--- src/rtl/button_conditioner.sv ---
`default_nettype none
// ----------------------------------------------------------------------------
// button_conditioner : synchronise, debounce and auto-repeat a 4-way pad + clear
// Rev 1.0
// ----------------------------------------------------------------------------
module button_conditioner #(
  parameter int DEBOUNCE_CYCLES = 250000,
  parameter int REPEAT_DELAY    = 25000000,
  parameter int REPEAT_PERIOD   = 5000000
) (
  input  logic clk,
  input  logic reset_n,
  input  logic raw_up_n,
  input  logic raw_down_n,
  input  logic raw_left_n,
  input  logic raw_right_n,
  input  logic raw_clear_n,
  output logic move_up,
  output logic move_down,
  output logic move_left,
  output logic move_right,
  output logic clear,
  output logic any_held
);

  localparam int CW   = $clog2(DEBOUNCE_CYCLES + 1);
  localparam int TMAX = (REPEAT_DELAY > REPEAT_PERIOD) ? REPEAT_DELAY : REPEAT_PERIOD;
  localparam int TW   = $clog2(TMAX + 1);

  localparam logic [CW-1:0] C_CNT_LAST    = CW'(DEBOUNCE_CYCLES - 1);
  localparam logic [TW-1:0] C_DELAY_LOAD  = TW'(REPEAT_DELAY - 1);
  localparam logic [TW-1:0] C_PERIOD_LOAD = TW'(REPEAT_PERIOD - 1);

  typedef enum logic [1:0] {
    S_IDLE   = 2'd0,
    S_DELAY  = 2'd1,
    S_REPEAT = 2'd2
  } state_t;

  // Channel order: 0 right, 1 left, 2 down, 3 up, 4 clear (opposing pairs differ in bit 0)
  logic [4:0] w_raw_n;
  logic [4:0] w_lvl;
  logic [3:0] w_pulse;
  logic       clear_q;
  logic       any_held_q;

  assign w_raw_n = {raw_clear_n, raw_up_n, raw_down_n, raw_left_n, raw_right_n};

  generate
    for (genvar i = 0; i < 5; i++) begin : g_chan
      logic          sync1_q;
      logic          sync2_q;
      logic          lvl_q;
      logic [CW-1:0] cnt_q;

      always_ff @(posedge clk or negedge reset_n) begin
        if (!reset_n) begin
          sync1_q <= 1'b1;
          sync2_q <= 1'b1;
          lvl_q   <= 1'b0;
          cnt_q   <= '0;
        end else begin
          sync1_q <= w_raw_n[i];
          sync2_q <= sync1_q;
          if (~sync2_q == lvl_q) begin
            cnt_q <= '0;
          end else if (cnt_q == C_CNT_LAST) begin
            lvl_q <= ~lvl_q;
            cnt_q <= '0;
          end else begin
            cnt_q <= cnt_q + CW'(1);
          end
        end
      end

      assign w_lvl[i] = lvl_q;
    end
  endgenerate

  generate
    for (genvar i = 0; i < 4; i++) begin : g_dir
      state_t        state_q;
      logic [TW-1:0] timer_q;
      logic          pulse_q;
      logic          w_opposed;

      // Both sides of an axis pressed: FSMs keep timing, but steps are swallowed
      assign w_opposed = w_lvl[i] & w_lvl[i ^ 1];

      always_ff @(posedge clk or negedge reset_n) begin
        if (!reset_n) begin
          state_q <= S_IDLE;
          timer_q <= '0;
          pulse_q <= 1'b0;
        end else begin
          pulse_q <= 1'b0;
          if (w_lvl[4] || !w_lvl[i]) begin
            state_q <= S_IDLE;
            timer_q <= '0;
          end else begin
            case (state_q)
              S_IDLE: begin
                state_q <= S_DELAY;
                timer_q <= C_DELAY_LOAD;
                pulse_q <= ~w_opposed;
              end
              S_DELAY: begin
                if (timer_q == '0) begin
                  state_q <= S_REPEAT;
                  timer_q <= C_PERIOD_LOAD;
                  pulse_q <= ~w_opposed;
                end else begin
                  timer_q <= timer_q - TW'(1);
                end
              end
              S_REPEAT: begin
                if (timer_q == '0) begin
                  timer_q <= C_PERIOD_LOAD;
                  pulse_q <= ~w_opposed;
                end else begin
                  timer_q <= timer_q - TW'(1);
                end
              end
              default: begin
                state_q <= S_IDLE;
                timer_q <= '0;
              end
            endcase
          end
        end
      end

      assign w_pulse[i] = pulse_q;
    end
  endgenerate

  always_ff @(posedge clk or negedge reset_n) begin
    if (!reset_n) begin
      clear_q    <= 1'b0;
      any_held_q <= 1'b0;
    end else begin
      clear_q    <= w_lvl[4];
      any_held_q <= |w_lvl[3:0];
    end
  end

  assign move_right = w_pulse[0];
  assign move_left  = w_pulse[1];
  assign move_down  = w_pulse[2];
  assign move_up    = w_pulse[3];
  assign clear      = clear_q;
  assign any_held   = any_held_q;

endmodule
`default_nettype wire

--- config.mk ---
export PLATFORM = ihp-sg13g2
export DESIGN_NAME = button_conditioner
export DESIGN_NICKNAME = d
export VERILOG_FILES = /design/src/rtl/button_conditioner.sv
export SDC_FILE = /design/constraint.sdc
export NUM_CORES = 1
export LEC_CHECK = 0
export ABC_AREA = 1
export BUFFER_PORTS_ARGS = -buffer_cell sg13g2_buf_2
export CAP_MARGIN = 20
export CELL_PAD_IN_SITES_DETAIL_PLACEMENT = 1
export CELL_PAD_IN_SITES_GLOBAL_PLACEMENT = 2
export CORE_ASPECT_RATIO = 1.75
export CORE_UTILIZATION = 35
export CTS_CLUSTER_DIAMETER = 40
export DETAILED_ROUTE_END_ITERATION = 6
export HOLD_SLACK_MARGIN = 0.05
export PLACE_DENSITY = 0.81
export SLEW_MARGIN = 0
export SYNTH_ARGS = -nofsm -noshare
export SYNTH_HDL_FRONTEND = slang
export SYNTH_SLANG_ARGS = --single-unit
--- constraint.sdc ---
create_clock -name clk -period 1.86 [get_ports clk]
set_input_delay 0.372 -clock clk [delete_from_list [all_inputs] [get_ports clk]]
set_output_delay 0.372 -clock clk [all_outputs]
set_load 0.02 [all_outputs]
; ---- Yosys cells after proc, flatten, opt, wreduce, memory -nomap -nowiden
; Cells that the tools add are included.
[word_totals]
input_bits = 7
elab_cells = 164
mem_bits_rw = 0
reg_bits = 219
memories = 0
rom_bits = 0
latchBits = 0
[classes]
div_mod_pow = 0
shifts = 0
bitwise = 19
n_mul = 0
n_eq_ne = 26
n_reduce_logical = 30
magnitude_cmp = 0
n_mux = 46
n_addsub = 9
[op_table]
columns = operator, count
row1 = $mux 25, 8
row2 = $pmux 25 s2, 4
row3 = $mux 18, 10
row4 = $logic_not 25->1, 4
row5 = $sub 25x1->25 const B, 4
row6 = $add 18x1->18 const B, 5
row7 = $eq 18x18->1 const B, 5
row8 = $pmux 2 s3, 4
row9 = $reduce_and 2->1, 9
row10 = $not 1->1, 17
row11 = $mux 2, 8
row12 = $ne 3x3->1 const B, 4
row13 = $eq 2x1->1 const B, 4
row14 = $eq 2x2->1 const B, 4
row15 = $logic_not 2->1, 4
row16 = $mux 1, 8
row17 = $ne 2x2->1 const B, 4
row18 = $pmux 1 s2, 4
row19 = $reduce_or 2->1, 4
row20 = $eq 1x1->1, 5
row21 = $logic_not 1->1, 4
row22 = $logic_or 1x1->1, 4
row23 = $reduce_or 4->1, 1
row24 = $and 1x1->1, 2

; ---- Depth between registers and ports, before layout
; Gate-level depths: netlist of the first run.
[depth]
depth_word = 5
mapped_depth = 14
mapped_depth_nobuf = 14

; ---- Least setup slack after synthesis of the first run
; Ideal clock, no wire load.
[synth_timing]
path_type = flip-flop to flip-flop
start = register g_dir[2].timer_q[0]
end = register g_dir[2].timer_q[21]
setup_ps = 124
arrival_time_ps = 1380
path_buffers = 1
path_stages_with_launch = 14
synth_period_minus_slack_ps = 1504
slack_ps = 356
required_ps = 1736
path_cell_list = dfrbpq_1 > nor3_2 > nand2_2 > nor2_2 > nand2_2 > nor2_2 > nand4_1 > buf_4 > nor3_2 > nand3_1 > nor2b_2 > nor2_2 > nand2_1 > nand2_1
[synth_between]
elab_chain_cells = 4
word_cells_on_any_way = 5
[synth_lines]
columns = item, line
row1 = from (decl), 83  ; logic [TW-1:0] timer_q;
row2 = from (signal assigned), 113  ; timer_q <= timer_q - TW'(1);
row3 = from (signal assigned), 121  ; timer_q <= timer_q - TW'(1);
row4 = $sub 25x1->25 or $logic_not 25->1 (tied branches), --
row5 = $mux 25 *, "108, 117"
row6 = $pmux 25 s2 *, 101  ; case (state_q)
row7 = $mux 25 *, 97  ; if (w_lvl[4] || !w_lvl[i]) begin
; Every way passes the cells marked *; elsewhere a longest branch is shown, timed or not.
; A chain may end at the register's enable or synchronous reset.

; ---- Worst setup path in the final report of the first run
[layout_timing]
start = register g_dir[1].timer_q[0]
end = register g_dir[1].timer_q[12]
[layout_between]
elab_chain_cells = 4
word_cells_on_any_way = 5
[layout_lines]
columns = item, line
row1 = from (decl), 83
row2 = from (signal assigned), 113
row3 = from (signal assigned), 121
row4 = $sub 25x1->25 or $logic_not 25->1 (tied branches), --
row5 = $mux 25 *, "108, 117"
row6 = $pmux 25 s2 *, 101
row7 = $mux 25 *, 97
; Marked as above.

==> run metrics, run 1 <==
run status completed; number of distinct library cells after synthesis 33; clock tree from TritonCTS built; register-to-register setup slack between 0.1 and 0.15 ns; Worst setup EP type flip-flop; most used flip-flop cell after synthesis sg13g2_dfrbpq_1; overflow left after global routing 0; Max FO, Critical Path 8; Reg2Reg Launch Point g_dir[1].timer_q[0]; setup violators final 0; VDD IR-drop max between 10000 and 15000 µV; count of mapped cells out of synthesis about 1100; worst hold slack around 0.19 ns; Worst EP required roughly 2.0 ns; relative max-transition margin 0.842; Synthesized Nets ~1100; Total Routing Usage GR 0.0576; deepest level of the CTS H-tree 3; hold-fix buffer count after cts 0; number of global-route vias before repair roughly 7900; upper clock frequency limit ~0.57 GHz; worst-margin pin slew ~0.40 ns; cell leakage power 1890 nW; height of the die 338 µm; share of synthesized area occupied by flip-flops and latches 0.586; insertion delay to the later sink of the worst-skew pair between 0.2 and 0.3 ns; Routed WL per cell ~23 µm; pre-CTS worst setup slack between 0.07 and 0.08 ns; Overall Power about 12 mW; number of pins with negative max-slew slack in the final report 0; Critical Path Sink g_dir[1].timer_q[12]; Worst Setup Slack, final around 0.12 ns; number of rows created at floorplan 79; Synthesis Warnings 1; Hold Fails Final Rpt 0; final weighted congestion in routability-driven placement around 0.45; period utilization 0.935; area of the core roughly 50000 µm²; beginning of the critical path g_dir[1].timer_q[0]; number of antenna repair diodes 0; worst path arrival time approximately 1.9 ns; Avg Inst Size Synth 16.5 µm²; via density per instance slightly below 6; Total Neg Setup Slack 0 ns; buffer depth of the longest clock path 3; power density over the cells about 570 nW/µm²; total CTS buffers 42; initial core utilization 0.356; layout cell share with drive strength beyond 1 0.115; Die Width roughly 210 µm; startpoint kind of the worst setup timing path flip-flop; Port Buffers 12; Die ar. between 70000 and 80000 µm²; first-pass iteration count of the detailed router 4; number of nets with antenna violations after routing 0; maximum number of pins on one net before global-route repair 9; pins over their fanout limit 0; tap cells 0; first-pass GRT wire length between 40 and 50 mm; unrepaired setup endpoints after global routing yes; reported max-cap violation count 0; via count of the routed design between 7000 and 8000; violation count after the first detailed-route iteration roughly 290; post-synthesis to final-layout area growth 17.6%; final worst path period need 1.74 ns; capturing point of the worst reg2reg path g_dir[1].timer_q[12]; Clock Sink Count 219; Nets approximately 1300; final WL approximately 30 mm; Layout Skew 0.00737 ns; remaining routing DRC violations 0; category of the critical setup timing path flip-flop to flip-flop; number of primary I/O pins 13; post-synth design cell area about 18000 µm²; clock root buffer sg13g2_buf_16; number of antenna violations at the first check in global routing 0; Worst Hold Class flip-flop to flip-flop; number of register bits inferred by synthesis 219; clock edge transition at the registers on the reported setup and hold paths about 0.02 ns; number of cells on the worst reg-to-reg path 13; half-perimeter wire length after placement between 20 and 25 mm
-- worst min path at each step --
stage | cells past startpoint | endpoint | start
2_1_floorplan | 0 | g_chan[0].sync2_q | g_chan[0].sync1_q
3_3_place_gp | 0 | g_chan[0].sync2_q | g_chan[0].sync1_q
3_5_place_dp | 0 | g_chan[1].sync2_q | g_chan[1].sync1_q
4_1_cts | 2 | g_chan[2].sync1_q | raw_down_n
5_1_grt | 2 | g_chan[2].sync1_q | raw_down_n
6_report | 0 | g_chan[1].sync2_q | g_chan[1].sync1_q
-- cell usage in the layout (no fill, tap or decap), types with 3 or more instances in the layout --
cell type / netlist / final
sg13g2_nand3_1: 26 / 26
sg13g2_and2_1: 3 / 3
sg13g2_mux2_1: 5 / 5
sg13g2_nand2b_1: 20 / 20
sg13g2_xnor2_1: 17 / 17
sg13g2_nor2_2: 12 / 14
sg13g2_inv_4: 1 / 3
sg13g2_nor2b_2: 6 / 6
sg13g2_nor3_2: 19 / 20
sg13g2_inv_2: 3 / 8
sg13g2_nor4_1: 19 / 19
sg13g2_nand2_2: 10 / 10
sg13g2_nor2b_1: 24 / 24
sg13g2_buf_8: 1 / 7
sg13g2_nor2_1: 143 / 141
sg13g2_a21o_1: 3 / 3
sg13g2_buf_16: 0 / 50
sg13g2_dfrbpq_1: 219 / 219
sg13g2_nand2_1: 152 / 152
sg13g2_nand3b_1: 6 / 6
sg13g2_buf_2: 2 / 25
sg13g2_nand4_1: 25 / 25
sg13g2_o21ai_1: 63 / 63
sg13g2_buf_1: 15 / 85
sg13g2_inv_1: 145 / 152
sg13g2_a21oi_1: 49 / 49
sg13g2_nor3_1: 96 / 95
sg13g2_xor2_1: 19 / 19
-- flip-flops by register name, summed over array words and instances (netlist names) --
signal,cells
any_held,1
clear,1
g_chan.cnt_q,90
g_chan.lvl_q,5
g_chan.sync1_q,5
g_chan.sync2_q,5
g_dir.state_q,8
g_dir.timer_q,100
move_down,1
move_left,1
move_right,1
move_up,1
-- critical path: stages (launching register included) --
cell and delay (ns):
sg13g2_dfrbpq_1 0.21, sg13g2_nor3_2 0.12, sg13g2_nand2_1 0.10, sg13g2_nor2_1 0.12
sg13g2_nand2_2 0.09, sg13g2_nor2b_2 0.10, sg13g2_nand2_2 0.09, sg13g2_inv_2 0.05
sg13g2_nand3_1 0.14, sg13g2_nor3_2 0.17, sg13g2_a21oi_2 0.10, sg13g2_inv_2 0.11
sg13g2_buf_2 0.13, sg13g2_o21ai_1 0.06
-- metal layers --
metal | track usage | up-vias | wire, µm
Metal5 | 0 | - | 0
Metal4 | 0 | 0 | 210
Metal3 | 0.0710 | 43 | 10100
Metal2 | 0.169 | 3298 | 19400
Metal1 | - | 4112 | -
-- cells in the mapped netlist, types with 17 or more instances --
library cell	number	area [µm²]
sg13g2_xor2_1	19	276
sg13g2_nor3_1	96	871
sg13g2_inv_1	145	789
sg13g2_nor2b_1	24	218
sg13g2_nand2b_1	20	181
sg13g2_xnor2_1	17	247
sg13g2_nand2_1	152	1100
sg13g2_nand3_1	26	236
sg13g2_nor4_1	19	207
sg13g2_a21oi_1	49	445
sg13g2_nor3_2	19	310
sg13g2_o21ai_1	63	572
sg13g2_dfrbpq_1	219	10700
sg13g2_nor2_1	143	1040
sg13g2_nand4_1	25	272
-- kinds of logic after synthesis --
family	count (synthesis)	share of synthesized area
xor gates and xnor gates	36	0.0285
buffers and inverters	168	0.0539
and+or+nand+nor	564	0.268
AOI/OAI and AO/OA	117	0.0589
muxes	5	0.00495
DFF	219	0.586
-- report_power, final --
part	switching (mW)	internal, mW
clock	1.68	4.13
sequential	0.0125	6.41
combinational	0.100	0.0344
-- layout make-up --
class,count,area (µm²)
repair buffers,112,891
flip-flops and latches,219,10700
fillers,3544,29900
multi-input cells,722,6610
clock inverters,14,96.2
clock buffers,55,2390
inverters,149,822
-- timing repair --
action	CTS	global route
resized for setup	0	4
setup endpoints to repair	0	50
setup buffers	0	21
-- per-stage QoR --
step                      std cells  area [µm²]   util
after floorplan                1109       18300      -
after global placement         1181       18900  0.367
after detailed placement       1181       18900  0.367
after CTS                      1250       21400  0.415
after global routing           1271       21500  0.418
final                          1271       21500  0.418
No activity file was read; power rests on OpenSTA's default activity.
==> run 2, diff against run 1 <==
clock period = 1.89 ns   (was 1.86 ns; I/O delays follow)
==> run metrics, run 2 (synthesis gave the netlist of run 1 again) <==
startpoint kind of the worst setup timing path flip-flop; hold-fix buffer count after cts 0 (unchanged); insertion delay to the later sink of the worst-skew pair 0.25 ns (about the same); cell leakage power 1910 nW (+1.3%); pre-CTS worst setup slack 0.113 ns (+0.0387 ns); Register Area 10700 µm² (unchanged); Non-Filler Instances 1249 (-1.7%); clock root buffer sg13g2_buf_16; number of primary I/O pins 13 (unchanged); violation count after the first detailed-route iteration 364 (+25%); final weighted congestion in routability-driven placement 0.453 (-0.13%); VDD IR-drop max 7250 µV (-38%); deepest level of the CTS H-tree 3 (unchanged); worst path arrival time 1.85 ns (-0.02 ns); maximum number of pins on one net before global-route repair 9 (unchanged); area taken by multi-input logic gates 6630 µm² (+0.22%); clock tree from TritonCTS built; category of the critical setup timing path flip-flop to flip-flop; number of antenna repair diodes 0 (unchanged); final worst path period need 1.72 ns (-0.0216 ns); number of pins with negative max-slew slack in the final report 0 (unchanged); worst-margin pin slew 0.435 ns (+0.0399 ns); layout cell share with drive strength beyond 1 0.107 (-0.00758); Worst EP required 2.02 ns (+0.03 ns); relative max-transition margin 0.826 (-0.0159); Total Routing Usage GR 0.0582 (+0.000610); Port Buffers 12 (unchanged); Layout Skew 0.00563 ns (-0.00174 ns); Placed Cells incl. Taps 1180 (-0.085%); Clock Sink Count 219 (unchanged); pins over their fanout limit 0 (unchanged); reported max-cap violation count 0 (unchanged); first-pass iteration count of the detailed router 4 (unchanged); setup violators final 0 (unchanged); total CTS buffers 41 (-2.4%); number of antenna violations at the first check in global routing 0 (unchanged); number of nets with antenna violations after routing 0 (unchanged); Worst setup EP type flip-flop; Most common cell on crit path sg13g2_nand3_1; clock edge transition at the registers on the reported setup and hold paths 0.02 ns (about the same); Hold Fails Final Rpt 0 (unchanged); Die Width 208 µm (unchanged); tap cells 0 (unchanged); Routed WL per cell 23.8 µm (+1.8%); leading cell type in the layout, fill and taps excluded sg13g2_dfrbpq_1; remaining routing DRC violations 0 (unchanged); number of rows created at floorplan 79 (unchanged); run status completed; upper clock frequency limit 0.582 GHz (+1.3%); Max FO, Critical Path 3 (-5); half-perimeter wire length after placement 21.9 mm (-0.54%); period utilization 0.909 (-0.0263); power density over the cells 535 nW/µm² (-6.9%); cell breakdown of the critical path nor2_2, nand3_1, nor2_2, nand2b_1, nor2_1, nand4_1, buf_2, nor3_2, buf_1, nand2_1, inv_1, nand3_1, nand3_1, nand2_1; Worst Setup Slack, final 0.172 ns (+0.0515 ns); CP peak stage delay 0.19 ns (-0.02 ns); first-pass GRT wire length 49.8 mm (+1.4%); largest registers ranked by flip-flop count g_dir.timer_q: 100 flops, g_chan.cnt_q: 90 flops, g_dir.state_q: 8 flops; Worst Hold Class flip-flop to flip-flop; buffer and inverter count on the worst path 3 (unchanged); Die ar. 70200 µm² (unchanged); height of the die 338 µm (unchanged); number of filler cells placed in the layout 3548 (+0.11%); buffer depth of the longest clock path 3 (unchanged); Nets 1245 (-0.64%); CP max-delay cell sg13g2_dfrbpq_1; number of global-route vias before repair 8020 (+1.3%); final WL 29.7 mm (about the same); post-synthesis to final-layout area growth 14.6%; overflow left after global routing 0 (unchanged); highest-count cells in the layout ignoring fill and taps sg13g2_dfrbpq_1, sg13g2_nand2_1, sg13g2_inv_1; cell family contributing the most delay on the critical path simple AND/OR/NAND/NOR gates; via density per instance 6.00 (+2.2%); number of flip-flops under the largest register name 100 (unchanged); register containing the most flip-flops in the final layout g_dir.timer_q; initial core utilization 0.356 (unchanged); via count of the routed design 7488 (+0.47%); area of the core 51500 µm² (unchanged); Total Neg Setup Slack 0 ns (unchanged)
## run 2: cell count changes in the layout (fill, tap and decap cells not counted), moves of 4 or more
cell	change
sg13g2_buf_2	-4
sg13g2_buf_16	-9
sg13g2_buf_8	-4
sg13g2_inv_1	-4
## run 2: path summary, 6_finish.rpt
check,start,endpoint,slack (ns),depth (start not counted)
max reg2reg,g_dir[3].timer_q[0],g_dir[3].timer_q[24],0.17,14
min in group asynchronous,reset_n,g_chan[2].cnt_q[5],0.51,2
min,g_chan[0].sync1_q,g_chan[0].sync2_q,0.19,0
max in group asynchronous,reset_n,g_dir[1].timer_q[21],0.90,3
min reg2reg,g_chan[0].sync1_q,g_chan[0].sync2_q,0.19,0
max,g_dir[3].timer_q[0],g_dir[3].timer_q[24],0.17,14
## run 2: timing repair
item | CTS | global route
setup buffers | 0 | 15
resized for setup | 0 | 7
endpoints found under the setup margin | 0 | 41
## run 2: stage by stage
stage | hold slack [ns] | power [mW] | area, µm² | util
2_1_floorplan | 0.184 | 6.40 | 18300 | -
3_3_place_gp | 0.184 | 6.50 | 18800 | 0.366
3_5_place_dp | 0.185 | 6.50 | 18800 | 0.366
4_1_cts | 0.192 | 11.3 | 20800 | 0.405
5_1_grt | 0.192 | 11.5 | 21000 | 0.408
6_report | 0.193 | 11.2 | 21000 | 0.408
## run 2: final cells by class
cell class | instances | share of cell area
flip-flops and latches | 219 | 0.511
clock buffers | 43 | 0.0909
clock inverters | 11 | 0.00424
repair buffers | 105 | 0.0389
multi-input cells | 722 | 0.316
inverters | 149 | 0.0392
## run 2: routing by layer
metal	routed length, µm	vias to the layer above	share of wire	track usage
Metal1	-	4073	-	-
Metal2	19100	3366	0.64	0.169
Metal3	10300	47	0.35	0.0733
Metal4	249	2	0.0084	0
Metal5	7	-	0.00024	0
## run 2: worst register-to-register path: stages, from the launching register on
cell	delay [ns]
sg13g2_dfrbpq_1	0.19
sg13g2_nor2_2	0.09
sg13g2_nand3_1	0.17
sg13g2_nor2_2	0.10
sg13g2_nand2b_1	0.09
sg13g2_nor2_1	0.09
sg13g2_nand4_1	0.11
sg13g2_buf_2	0.11
sg13g2_nor3_2	0.09
sg13g2_buf_1	0.14
sg13g2_nand2_1	0.09
sg13g2_inv_1	0.09
sg13g2_nand3_1	0.12
sg13g2_nand3_1	0.06
sg13g2_nand2_1	0.04
## run 2: report_power, final
group	total (mW)	switching, mW	internal (mW)
clock	4.77	1.50	3.27
combinational	0.132	0.0990	0.0327
sequential	6.32	0.0113	6.31
total	11.2	1.61	9.61
